### src/rtl/johnson_ptr_counter_pkg.sv
// Shared definitions for the Johnson-pointer FIFO path: the legality rule, the
// state-to-code mapping and the pointer update operations.
package johnson_ptr_counter_pkg;

  localparam int JC_MAX_W = 64;

  typedef logic [JC_MAX_W-1:0] jc_word_t;

  typedef enum logic [1:0] {
    PTR_HOLD  = 2'd0,
    PTR_CLEAR = 2'd1,
    PTR_INC   = 2'd2
  } ptr_op_e;

  // A Johnson code has at most one boundary between its run of ones and zeros.
  function automatic logic jc_is_legal(input jc_word_t code, input int jcw);
    int transitions;
    transitions = 0;
    for (int i = 0; i < JC_MAX_W - 1; i++) begin
      if ((i + 1 < jcw) && (code[i] != code[i+1])) begin
        transitions = transitions + 1;
      end else begin
        transitions = transitions + 0;
      end
    end
    return (transitions <= 1);
  endfunction

  function automatic jc_word_t jc_for_state(input int k, input int jcw);
    jc_word_t code;
    code = '0;
    for (int i = 0; i < JC_MAX_W; i++) begin
      if (i < jcw) begin
        code[i] = (k < jcw) ? (i < k) : (i >= k - jcw);
      end else begin
        code[i] = 1'b0;
      end
    end
    return code;
  endfunction

endpackage

### src/rtl/johnson_legal_check.sv
// Combinational Johnson-code legality check for a JCW-bit code.
module johnson_legal_check
  import johnson_ptr_counter_pkg::*;
#(
  parameter int JCW = 8
) (
  input  logic [JCW-1:0] i_code,
  output logic           o_legal
);

  jc_word_t code_ext_s;

  // Zero-extend into the package word; bits above JCW are never inspected.
  always_comb begin
    code_ext_s             = '0;
    code_ext_s[JCW-1:0]    = i_code;
    o_legal                = jc_is_legal(code_ext_s, JCW);
  end

endmodule

### src/rtl/johnson_ptr_counter.sv
// Johnson FIFO pointer with a parallel binary pointer, peer compare for
// empty/full, and legality monitoring of both the peer and own code.
module johnson_ptr_counter
  import johnson_ptr_counter_pkg::*;
#(
  parameter int JCW   = 8,
  parameter int WIDTH = $clog2(JCW) + 1
) (
  input  logic             i_clk,
  input  logic             i_rst,
  input  logic             i_inc,
  input  logic             i_clear,
  input  logic [JCW-1:0]   i_peer_jc,
  output logic [JCW-1:0]   o_jc,
  output logic [WIDTH-1:0] o_bin,
  output logic [WIDTH-1:0] ow_bin_next,
  output logic             ow_equal,
  output logic             ow_opposite,
  output logic             ow_peer_illegal,
  output logic             o_self_err
);

  localparam int IDX_W = WIDTH - 1;
  localparam logic [IDX_W-1:0] IDX_LAST = IDX_W'(JCW - 1);
  localparam logic [IDX_W-1:0] IDX_ONE  = IDX_W'(1);

  logic [JCW-1:0]   jc_q, jc_d;
  logic [WIDTH-1:0] bin_q, bin_d;
  logic             self_err_q, self_err_d;
  logic [WIDTH-1:0] bin_inc_s;
  logic             peer_legal_s;
  logic             self_legal_s;
  ptr_op_e          op_s;

  johnson_legal_check #(.JCW(JCW)) u_peer_check (
    .i_code  (i_peer_jc),
    .o_legal (peer_legal_s)
  );

  johnson_legal_check #(.JCW(JCW)) u_self_check (
    .i_code  (jc_q),
    .o_legal (self_legal_s)
  );

  // Index wraps at JCW (not a power of two in general); the wrap bit flips there.
  always_comb begin
    if (bin_q[IDX_W-1:0] == IDX_LAST) begin
      bin_inc_s = {~bin_q[WIDTH-1], {IDX_W{1'b0}}};
    end else begin
      bin_inc_s = {bin_q[WIDTH-1], bin_q[IDX_W-1:0] + IDX_ONE};
    end
  end

  // Operation select: clear beats increment beats hold.
  always_comb begin
    if (i_clear) begin
      op_s = PTR_CLEAR;
    end else if (i_inc) begin
      op_s = PTR_INC;
    end else begin
      op_s = PTR_HOLD;
    end
  end

  // Next state: both pointers move from the same operation so they stay in step.
  always_comb begin
    jc_d       = jc_q;
    bin_d      = bin_q;
    self_err_d = self_err_q | ~self_legal_s;
    case (op_s)
      PTR_CLEAR: begin
        jc_d       = '0;
        bin_d      = '0;
        self_err_d = 1'b0;
      end
      PTR_INC: begin
        jc_d  = {jc_q[JCW-2:0], ~jc_q[JCW-1]};
        bin_d = bin_inc_s;
      end
      PTR_HOLD: begin
        jc_d  = jc_q;
        bin_d = bin_q;
      end
      default: begin
        jc_d       = '0;
        bin_d      = '0;
        self_err_d = 1'b0;
      end
    endcase
  end

  // State registers with synchronous reset.
  always_ff @(posedge i_clk) begin
    if (i_rst) begin
      jc_q       <= '0;
      bin_q      <= '0;
      self_err_q <= 1'b0;
    end else begin
      jc_q       <= jc_d;
      bin_q      <= bin_d;
      self_err_q <= self_err_d;
    end
  end

  // States k and k+JCW are bitwise complements, so "opposite" means full.
  always_comb begin
    o_jc            = jc_q;
    o_bin           = bin_q;
    o_self_err      = self_err_q;
    ow_bin_next     = bin_inc_s;
    ow_equal        = (jc_q == i_peer_jc);
    ow_opposite     = (jc_q == ~i_peer_jc);
    ow_peer_illegal = ~peer_legal_s;
  end

endmodule

### config.mk
export PLATFORM = asap7
export DESIGN_NAME = johnson_ptr_counter
export DESIGN_NICKNAME = d
export VERILOG_FILES = /design/src/rtl/johnson_ptr_counter_pkg.sv /design/src/rtl/johnson_legal_check.sv /design/src/rtl/johnson_ptr_counter.sv
export SDC_FILE = /design/constraint.sdc
export NUM_CORES = 1
export LEC_CHECK = 0
export BUFFER_PORTS_ARGS = -buffer_cell BUFx3_ASAP7_75t_R
export CORE_MARGIN = 2
export CORE_UTILIZATION = 35
export CORNER = WC
export DETAILED_ROUTE_END_ITERATION = 8
export HOLD_SLACK_MARGIN = 10.0
export SYNTH_ARGS = -nofsm -noshare
export SYNTH_HDL_FRONTEND = slang
export SYNTH_SLANG_ARGS = --single-unit
### constraint.sdc
# times in ps, capacitances in fF
create_clock -name i_clk -period 705 [get_ports i_clk]
set_input_delay 35.25 -clock i_clk [delete_from_list [all_inputs] [get_ports i_clk]]
set_output_delay 35.25 -clock i_clk [all_outputs]
set_load 2 [all_outputs]
==> impl_metrics.py, run 1 <==
metrics = {
    "run_status": {
        "status": "finished, final reports clean",
    },
    "yosys": {
        "synth_top_cell_area_share_pct": 27.2,
        "yosys_register_bits": 13,
        "synth_top_flop_cell": "DFFHQNx1",
        "yosysTopAreaCell": "DFFHQNx1",
        "netlist_area_sq_um": 13.9,
        "syn_avg_cell_area_sq_um": 0.119,
        "synth.distinct_cells": 28,
        "synth_area_leaders": "DFFHQNx1 27%, XOR2x2 10%, NAND2x1 9.4%, OA211x2 9.2%, BUFx2 6.3%",
        "netlist_top_cells_count": "16 x INVx1, 15 x NAND2x1, 13 x DFFHQNx1, 12 x BUFx2, 11 x OA211x2",
        "yosys_warnings": 1,
        "synth_cells": 117,
        "yosysMostFrequentCell": "INVx1",
        "synth_fp_nets": 129,
        "postSynth.asyncResetShare_pct": 0,
        "ys_seq_area_share_pct": 27.2,
    },
    "sta": {
        "hold_violations": 0,
        "max_freq_ghz": 2.50,
        "drv_slew": 0,
        "setup_viol": 0,
        "fin_crit_ps": 399,
        "setup_tns_ps": 0,
        "slew_headroom_pct": 62.5,
        "skew_ps": 4.61,
        "max_slew.worst_pin.slew_ps": 120,
        "finalCritPeriodShare_pct": 56.6,
        "rsz0062_at_grt": "no",
    },
    "floorplanning": {
        "rows": 22,
        "core_area_sq_um": 36.9,
        "chipWidth_um": 10.3,
        "die_y_um": 10.3,
        "ios": 32,
        "die_area_sq_um": 106,
        "initial_core_util_pct": 37.7,
    },
    "critical_path": {
        "critPathLaunchType": "register",
        "path_max_fanout": 5,
        "path_class": "reg2out",
        "end_kind": "output port",
        "critPathRequiredTime_ps": 670,
        "arrival_ps": 364,
    },
    "placed_design": {
        "place_inst": 177,
        "gp_congestion": 0.490,
        "portBuffers": 31,
        "post-dp-hpwl_um": 237,
    },
    "clocking": {
        "clockBufferDepth": 2,
        "ctsResizeCount": 0,
        "cts_hold_buf": 0,
        "postCtsSetupBuffers": 0,
        "path_clk_slew_ps": 38,
        "clk_latency_ps": 61,
        "cts_buffers": 3,
        "ctsHtreeMaxLevel": 1,
        "cts-root-buf": "BUFx2",
        "cts_tree": "done",
        "cts.sinks": 13,
    },
    "pwr": {
        "power_density_nw_per_um2": 2330,
        "leakagePower_nw": 223,
        "ir_worst_vdd_mv": 0.820,
        "power_uw": 39.6,
    },
    "route": {
        "drc": 0,
        "avgRoutedWirePerCell_um": 1.58,
        "vias": 1037,
        "firstDrtPassIters": 2,
        "routed_wl_um": 286,
        "initialDrtViolationCount": 16,
        "vias_per_cell": 5.73,
        "route.antenna.remaining_nets": 0,
    },
    "grt": {
        "grtUsagem2_pct": 6.42,
        "grt_use_m3_pct": 6.36,
        "grt_start_max_net_pins": 21,
        "busiest_layer": "M2",
        "grtUsagem4_pct": 2.15,
        "gr-total-overflow": 0,
        "grt_use_total_pct": 3.31,
        "grt_pass1_wl_um": 463,
        "grt_pass1_vias": 982,
    },
    "finish": {
        "multiInputGateArea_sq_um": 8.11,
        "diodes": 0,
        "final_cell_count_no_fill": 181,
        "seq_area_sq_um": 3.79,
        "fillCellCount": 208,
        "utilization_pct": 46.1,
        "drive_gt1_share_pct": 51.8,
        "area_delta_synth_final_pct": 22.2,
        "nets": 150,
    },
    "min_path": {
        "hp-class": "in2reg",
    },
    "job": {
        "maxCapViolCount": 0,
    },
}
## sequential cells by signal, indices dropped and copies added, names as in the netlist
register / cells
o_bin: 4
o_self_err: 1
o_jc: 8
## worst paths after layout
kind	startpoint	slack [ps]	endpoint	depth (start not counted)
max	o_jc[6]	306	ow_equal	4
max reg2reg	o_jc[5]	401	o_self_err	4
min	i_rst	23	o_bin[1]	3
min reg2reg	o_self_err	131	o_self_err	3
## layout make-up
class,count,share of cell area [%]
inverter,18,4.88
timing repair buffer,31,15.9
sequential,13,22.3
multi-input combinational,71,47.6
clock buffer,4,1.71
tap,44,7.54
## power by group
| group | internal, mW | total, mW | switching [mW] |
|---|---|---|---|
| clock | 0.00448 | 0.00998 | 0.00550 |
| sequential | 0.0179 | 0.0188 | 0.000918 |
| combinational | 0.00597 | 0.0107 | 0.00458 |
## layout by cell type (no fill, tap or decap), drive strengths merged, types with 2 or more instances in the layout
master,count
AND2,3
AND3,2
AO21,3
AO22,2
BUF,35
DFFHQN,13
INV,18
NAND2,15
NOR2,5
OA21,6
OA211,11
OA31,2
OR3,2
OR4,3
XNOR2,2
XOR2,9
## worst max-delay path, cell delays in order (launching register included)
cell      delay (ps)
DFFHQNx1         109
XOR2x2            64
AND4x1            44
AND5x1            54
BUFx3             31
## per-layer routing
metal	routed length, um	vias to the layer above
M1	-	419
M5	19	0
M2	105	538
M3	135	57
M7	0	-
M6	0	0
M4	26	23
## per-stage QoR
| step | hold slack [ps] | setup WS (ps) | area [sq um] |
|---|---|---|---|
| finish | 23.3 | 306 | 17.0 |
| global route | 23.0 | 291 | 17.0 |
| CTS | 22.5 | 302 | 17.0 |
| detailed placement | 96.3 | 379 | 16.7 |
| global placement | 95.0 | 380 | 16.7 |
| floorplan | 89.1 | 406 | 13.9 |
## cell families after synthesis
logic type / Yosys count / share of synthesized area, %
AND/OR/NAND/NOR: 33 / 21.8
buffers and inverters: 33 / 14.6
AO/OA/AOI/OAI: 27 / 23.7
flip-flops: 13 / 27.2
XOR/XNOR: 11 / 12.8
No activity file was read; power rests on OpenSTA's default activity.
==> inputs of run 2 (changes only) <==
clock period = 370 ps   (was 705 ps; I/O delays follow)
==> impl_metrics.py, run 2 (same netlist as run 1, synthesis figures left out) <==
metrics = {
    "run_status": {
        "status": "finished, final reports clean",
    },
    "clocking": {
        "cts-root-buf": "BUFx2",
        "cts_tree": "done",
        "cts.sinks": 13,
        "clockBufferDepth": 2,
        "ctsHtreeMaxLevel": 1,
        "cts_buffers": 3,
        "path_clk_slew_ps": 39,
        "clk_latency_ps": 62,
    },
    "grt": {
        "grt_use_total_pct": 3.46,
        "grt_pass1_vias": 1006,
        "grt_start_max_net_pins": 21,
        "grt_pass1_wl_um": 479,
        "gr-total-overflow": 0,
    },
    "sta": {
        "skew_ps": 4.53,
        "rsz0062_at_grt": "yes",
        "hold_violations": 0,
        "fin_crit_ps": 362,
        "slew_headroom_pct": 72.1,
        "setup_viol": 0,
        "drv_slew": 0,
        "max_slew.worst_pin.slew_ps": 89.2,
        "finalCritPeriodShare_pct": 97.7,
        "max_freq_ghz": 2.76,
        "hold_slack_ps": 15.9,
    },
    "route": {
        "wl_m3_um": 138,
        "route.antenna.remaining_nets": 0,
        "vias": 1058,
        "initialDrtViolationCount": 12,
        "avgRoutedWirePerCell_um": 1.56,
        "wl_m4_um": 22,
        "vias_per_cell": 5.54,
        "drc": 0,
        "wirelength_m2_um": 120,
        "routed_wl_um": 298,
        "firstDrtPassIters": 2,
    },
    "critical_path": {
        "critPathRequiredTime_ps": 352,
        "end_kind": "output port",
        "crit_chain": "XOR2x2 > AND4x1 > AND5x1 > BUFx3",
        "path_class": "reg2out",
        "crit_buf_inv": 1,
        "worst_path_max_delay_cell": "DFFHQNx1",
        "cpLargestDelayFamily": "simple AND/OR/NAND/NOR gates",
        "arrival_ps": 343,
        "path_depth": 4,
        "critPathLaunchType": "register",
        "slowest_delay_ps": 92,
        "path_max_fanout": 2,
        "r2r_cells": 5,
    },
    "floorplanning": {
        "chipWidth_um": 10.3,
        "initial_core_util_pct": 37.7,
        "die_area_sq_um": 106,
        "core_area_sq_um": 36.9,
        "die_y_um": 10.3,
        "rows": 22,
        "ios": 32,
    },
    "min_path": {
        "hold_path_depth": 3,
        "hp-class": "in2reg",
    },
    "finish": {
        "drive_gt1_share_pct": 55.8,
        "most-common-layout-cells": "31 x BUFx3, 16 x INVx1, 15 x NAND2x1",
        "largest_reg_flops": 8,
        "nets": 160,
        "mostFrequentLayoutCell": "BUFx3",
        "diodes": 0,
        "fillCellCount": 222,
        "area_delta_synth_final_pct": 27.5,
        "design_area_sq_um": 17.8,
    },
    "placed_design": {
        "placed_area_sq_um": 16.8,
        "gp_congestion": 0.495,
        "portBuffers": 31,
        "post-dp-hpwl_um": 241,
    },
    "job": {
        "maxCapViolCount": 0,
    },
    "pwr": {
        "power_density_nw_per_um2": 4310,
        "leakagePower_nw": 236,
        "ir_worst_vdd_mv": 1.35,
    },
}
[run 2: cell types whose count changed in the layout (fill, tap and decap cells not counted)]
cell	delta
DFFHQNx2	+1
DFFHQNx1	-1
BUFx2	+10
[run 2: stage by stage]
| stage | power (mW) | util (%) | cells | TNS (ps) | setup slack, ps |
|---|---|---|---|---|---|
| CTS | 0.0769 | 47.5 | 188 | 0 | 1.57 |
| detailed placement | 0.0578 | 45.5 | 178 | 0 | 65.6 |
| floorplan | 0.0519 | - | 117 | 0 | 71.5 |
| global placement | 0.0577 | 45.5 | 178 | 0 | 67.9 |
| finish | 0.0766 | 48.1 | 191 | 0 | 8.33 |
| global route | 0.0796 | 48.1 | 191 | -3.06 | -3.06 |
[run 2: cell type report]
| class | count | area (sq um) | share of cell area [%] |
|---|---|---|---|
| Timing Repair Buffer | 41 | 3.44 | 19.4 |
| Multi-Input combinational cell | 71 | 8.11 | 45.6 |
| Inverter | 18 | 0.831 | 4.68 |
| Sequential cell | 13 | 3.81 | 21.4 |
| Clock buffer | 4 | 0.292 | 1.64 |
| Tap cell | 44 | 1.28 | 7.22 |
[run 2: path summary, 6_finish.rpt]
check / startpoint / end / slack, ps
min reg2reg: o_self_err / o_self_err / 130
max reg2reg: o_jc[5] / o_self_err / 66
min: i_inc / o_bin[1] / 16
max: o_jc[4] / ow_equal / 8
[run 2: worst reg2reg max path, stage by stage (launching register included)]
cell      delay, ps
DFFHQNx2        102
BUFx2            53
NAND2x1          27
AO21x1           30
OA31x2           41
OA31x2           37
[run 2: power by group]
| group | internal, mW | switching, mW | leakage (nW) | total (mW) |
|---|---|---|---|---|
| Combinational | 0.0121 | 0.00975 | 197 | 0.0221 |
| Sequential | 0.0341 | 0.00107 | 34.7 | 0.0352 |
| Clock | 0.00853 | 0.0108 | 3.77 | 0.0193 |
[run 2: repair_timing]
| item | CTS | global route |
|---|---|---|
| setup buffers | 4 | 3 |
| pin swaps | 0 | 2 |
| gates resized for setup | 1 | 0 |
| hold endpoints to repair | 1 | 0 |
| endpoints found under the setup margin | 2 | 2 |
| hold buffers | 2 | 0 |
[run 2: metal layers]
metal,global-route usage (%),share of wire (%),vias to the layer above
M1,-,-,438
M2,7.32,40,546
M3,6.25,46,51
M4,1.75,7.4,23
M5,1.60,5.4,0
M6,0,0,0
M7,0,0,-
==> inputs of run 3 (changes only) <==
ABC_AREA = 1   (was unset)
==> impl_metrics.py, run 3 <==
metrics = {
    "run_status": {
        "status": "finished, final reports clean",
    },
    "finish": {
        "final_cell_count_no_fill": 217,
        "fillCellCount": 237,
        "mostFrequentLayoutCell": "BUFx3",
        "nets": 182,
        "design_area_sq_um": 20.3,
        "area_delta_synth_final_pct": 28.5,
        "diodes": 0,
        "drive_gt1_share_pct": 49.1,
        "most-common-layout-cells": "31 x BUFx3, 15 x INVx1, 14 x NAND2x1, 14 x BUFx2",
        "largest_reg_flops": 8,
    },
    "sta": {
        "max_slew.worst_pin.slew_ps": 113,
        "setup_tns_ps": 0,
        "skew_ps": 5.05,
        "hold_violations": 0,
        "drv_slew": 0,
        "slew_headroom_pct": 64.6,
        "setup_viol": 0,
        "fin_crit_ps": 355,
        "finalCritPeriodShare_pct": 96.0,
        "max_freq_ghz": 2.81,
        "timing.final.ws_setup_ps": 14.8,
        "rsz0062_at_grt": "no",
    },
    "placed_design": {
        "dp_slack_ps": 60.6,
        "portBuffers": 31,
        "post-dp-hpwl_um": 288,
        "place_inst": 206,
        "placed_area_sq_um": 19.5,
        "gp_congestion": 0.534,
    },
    "grt": {
        "grt_pass1_wl_um": 548,
        "grt_use_total_pct": 3.76,
        "grt_start_max_net_pins": 12,
        "gr-total-overflow": 0,
        "grt_pass1_vias": 1153,
    },
    "route": {
        "avgRoutedWirePerCell_um": 1.58,
        "drc": 0,
        "initialDrtViolationCount": 15,
        "route.antenna.remaining_nets": 0,
        "routed_wl_um": 342,
        "wirelength_m2_um": 129,
        "wl_m3_um": 159,
        "firstDrtPassIters": 2,
        "wl_m4_um": 32,
        "vias_per_cell": 5.32,
        "vias": 1155,
    },
    "critical_path": {
        "path_max_fanout": 4,
        "timing.rr.end": "o_self_err",
        "critPathLaunchType": "register",
        "r2r_cells": 7,
        "r2r_start": "o_jc[5]",
        "r2r_slack_ps": 61,
        "crit_chain": "XOR2x2 > AND2x4 > NAND3x2 > NOR2x2 > BUFx3",
        "path_class": "reg2out",
        "end_kind": "output port",
        "arrival_ps": 337,
        "slowest_delay_ps": 111,
        "critPathRequiredTime_ps": 352,
        "worst_path_max_delay_cell": "DFFHQNx1",
    },
    "clocking": {
        "cts_buffers": 3,
        "cts-root-buf": "BUFx2",
        "cts_tree": "done",
        "ctsResizeCount": 0,
        "cts.sinks": 13,
        "ctsHtreeMaxLevel": 1,
        "path_clk_slew_ps": 36,
        "clk_latency_ps": 61,
        "clockBufferDepth": 2,
    },
    "min_path": {
        "hp-start": "i_rst",
        "hold_path_depth": 4,
        "min_to": "o_bin[2]",
        "hp-class": "in2reg",
    },
    "yosys": {
        "synth_top_flop_cell": "DFFHQNx1",
        "ys_seq_area_share_pct": 24.0,
        "yosysMostFrequentCell": "INVx1",
        "postSynth.asyncResetShare_pct": 0,
        "syn_avg_cell_area_sq_um": 0.124,
        "synth_cells": 128,
        "synth.distinct_cells": 27,
        "netlist_top_cells_count": "15 x INVx1, 14 x NAND2x1, 13 x AND2x2, 13 x DFFHQNx1, 11 x NOR2x1",
        "netlist_area_sq_um": 15.8,
        "yosys_register_bits": 13,
        "synth_area_leaders": "DFFHQNx1 24%, XOR2x2 9.1%, NAND2x1 7.7%, AO22x1 7.5%, AOI21x1 7.4%",
        "yosys_warnings": 1,
        "synth_top_cell_area_share_pct": 24.0,
        "yosysTopAreaCell": "DFFHQNx1",
        "synth_fp_nets": 140,
    },
    "pwr": {
        "leakagePower_nw": 288,
        "ir_worst_vdd_mv": 0.972,
        "power_density_nw_per_um2": 3400,
    },
    "floorplanning": {
        "ios": 32,
        "die_y_um": 10.7,
        "core_area_sq_um": 43.0,
        "initial_core_util_pct": 36.8,
        "rows": 24,
        "die_area_sq_um": 115,
        "chipWidth_um": 10.7,
    },
    "job": {
        "maxCapViolCount": 0,
    },
}
==> run 3: cell count changes after synthesis, sizes merged, moves of 6 or more <==
cell and delta:
AND2 +11, AO22 +7, BUF -11, OA211 -11
AOI21 +10, OAI21 +6, NOR2 +8
==> run 3: metrics by stage <==
step	hold slack (ps)	power, mW	util [%]
floorplan	9.82	0.0457	-
CTS	13.4	0.0696	46.9
global placement	37.4	0.0508	45.4
global route	13.0	0.0712	47.2
detailed placement	38.0	0.0510	45.4
finish	14.9	0.0692	47.2
==> run 3: cell type report <==
class                   instances  area (sq um)  share of cell area, %
clock buffers                   4         0.292                   1.43
inverters                      21          1.15                   5.67
multi-input cells              90          10.2                   50.4
flip-flops and latches         13          3.79                   18.7
well taps                      48          1.40                   6.89
repair buffers                 41          3.44                   16.9
==> run 3: critical path, delay by kind of cell, from the launching register on <==
family | cells | cell delay, ps
xor gates and xnor gates | 1 | 62
and+or+nand+nor | 3 | 70
buffers and inverters | 1 | 32
DFF | 1 | 111
==> run 3: cell families after synthesis <==
group,share of synthesized area [%]
AND/OR/NAND/NOR,30.4
AO/OA/AOI/OAI,24.1
buffers and inverters,11.2
flip-flops,24.0
XOR/XNOR,10.2
==> run 3: worst max-delay path by stage <==
stage                  end  slack (ps)  cells past startpoint  startpoint
2_1_floorplan     o_bin[2]         103                      4    o_bin[0]
3_5_place_dp    o_self_err          61                      7     o_jc[5]
3_3_place_gp    o_self_err          64                      7     o_jc[5]
6_report          ow_equal          15                      5     o_jc[1]
4_1_cts        ow_opposite           7                      4     o_jc[2]
5_1_grt           ow_equal           3                      5     o_jc[1]
==> run 3: routing by layer <==
metal  share of wire (%)  track usage (%)  up-vias
M7                     0                0        -
M6                     0                0        0
M5                   6.1             1.33        0
M4                   9.4             2.33       21
M3                    46             7.45       57
M2                    38             7.27      590
M1                     -                -      487
==> run 3: power breakdown <==
group          switching [mW]  internal, mW
Sequential           0.000436        0.0330
Combinational         0.00844       0.00798
Clock                  0.0105       0.00853
Total                  0.0194        0.0495
==> run 3: what timing repair did <==
action / 4_1_cts / 5_1_grt
setup buffers: 1 / 2
endpoints found under the setup margin: 1 / 1
hold buffers: 4 / 0
hold endpoints to repair: 4 / 0
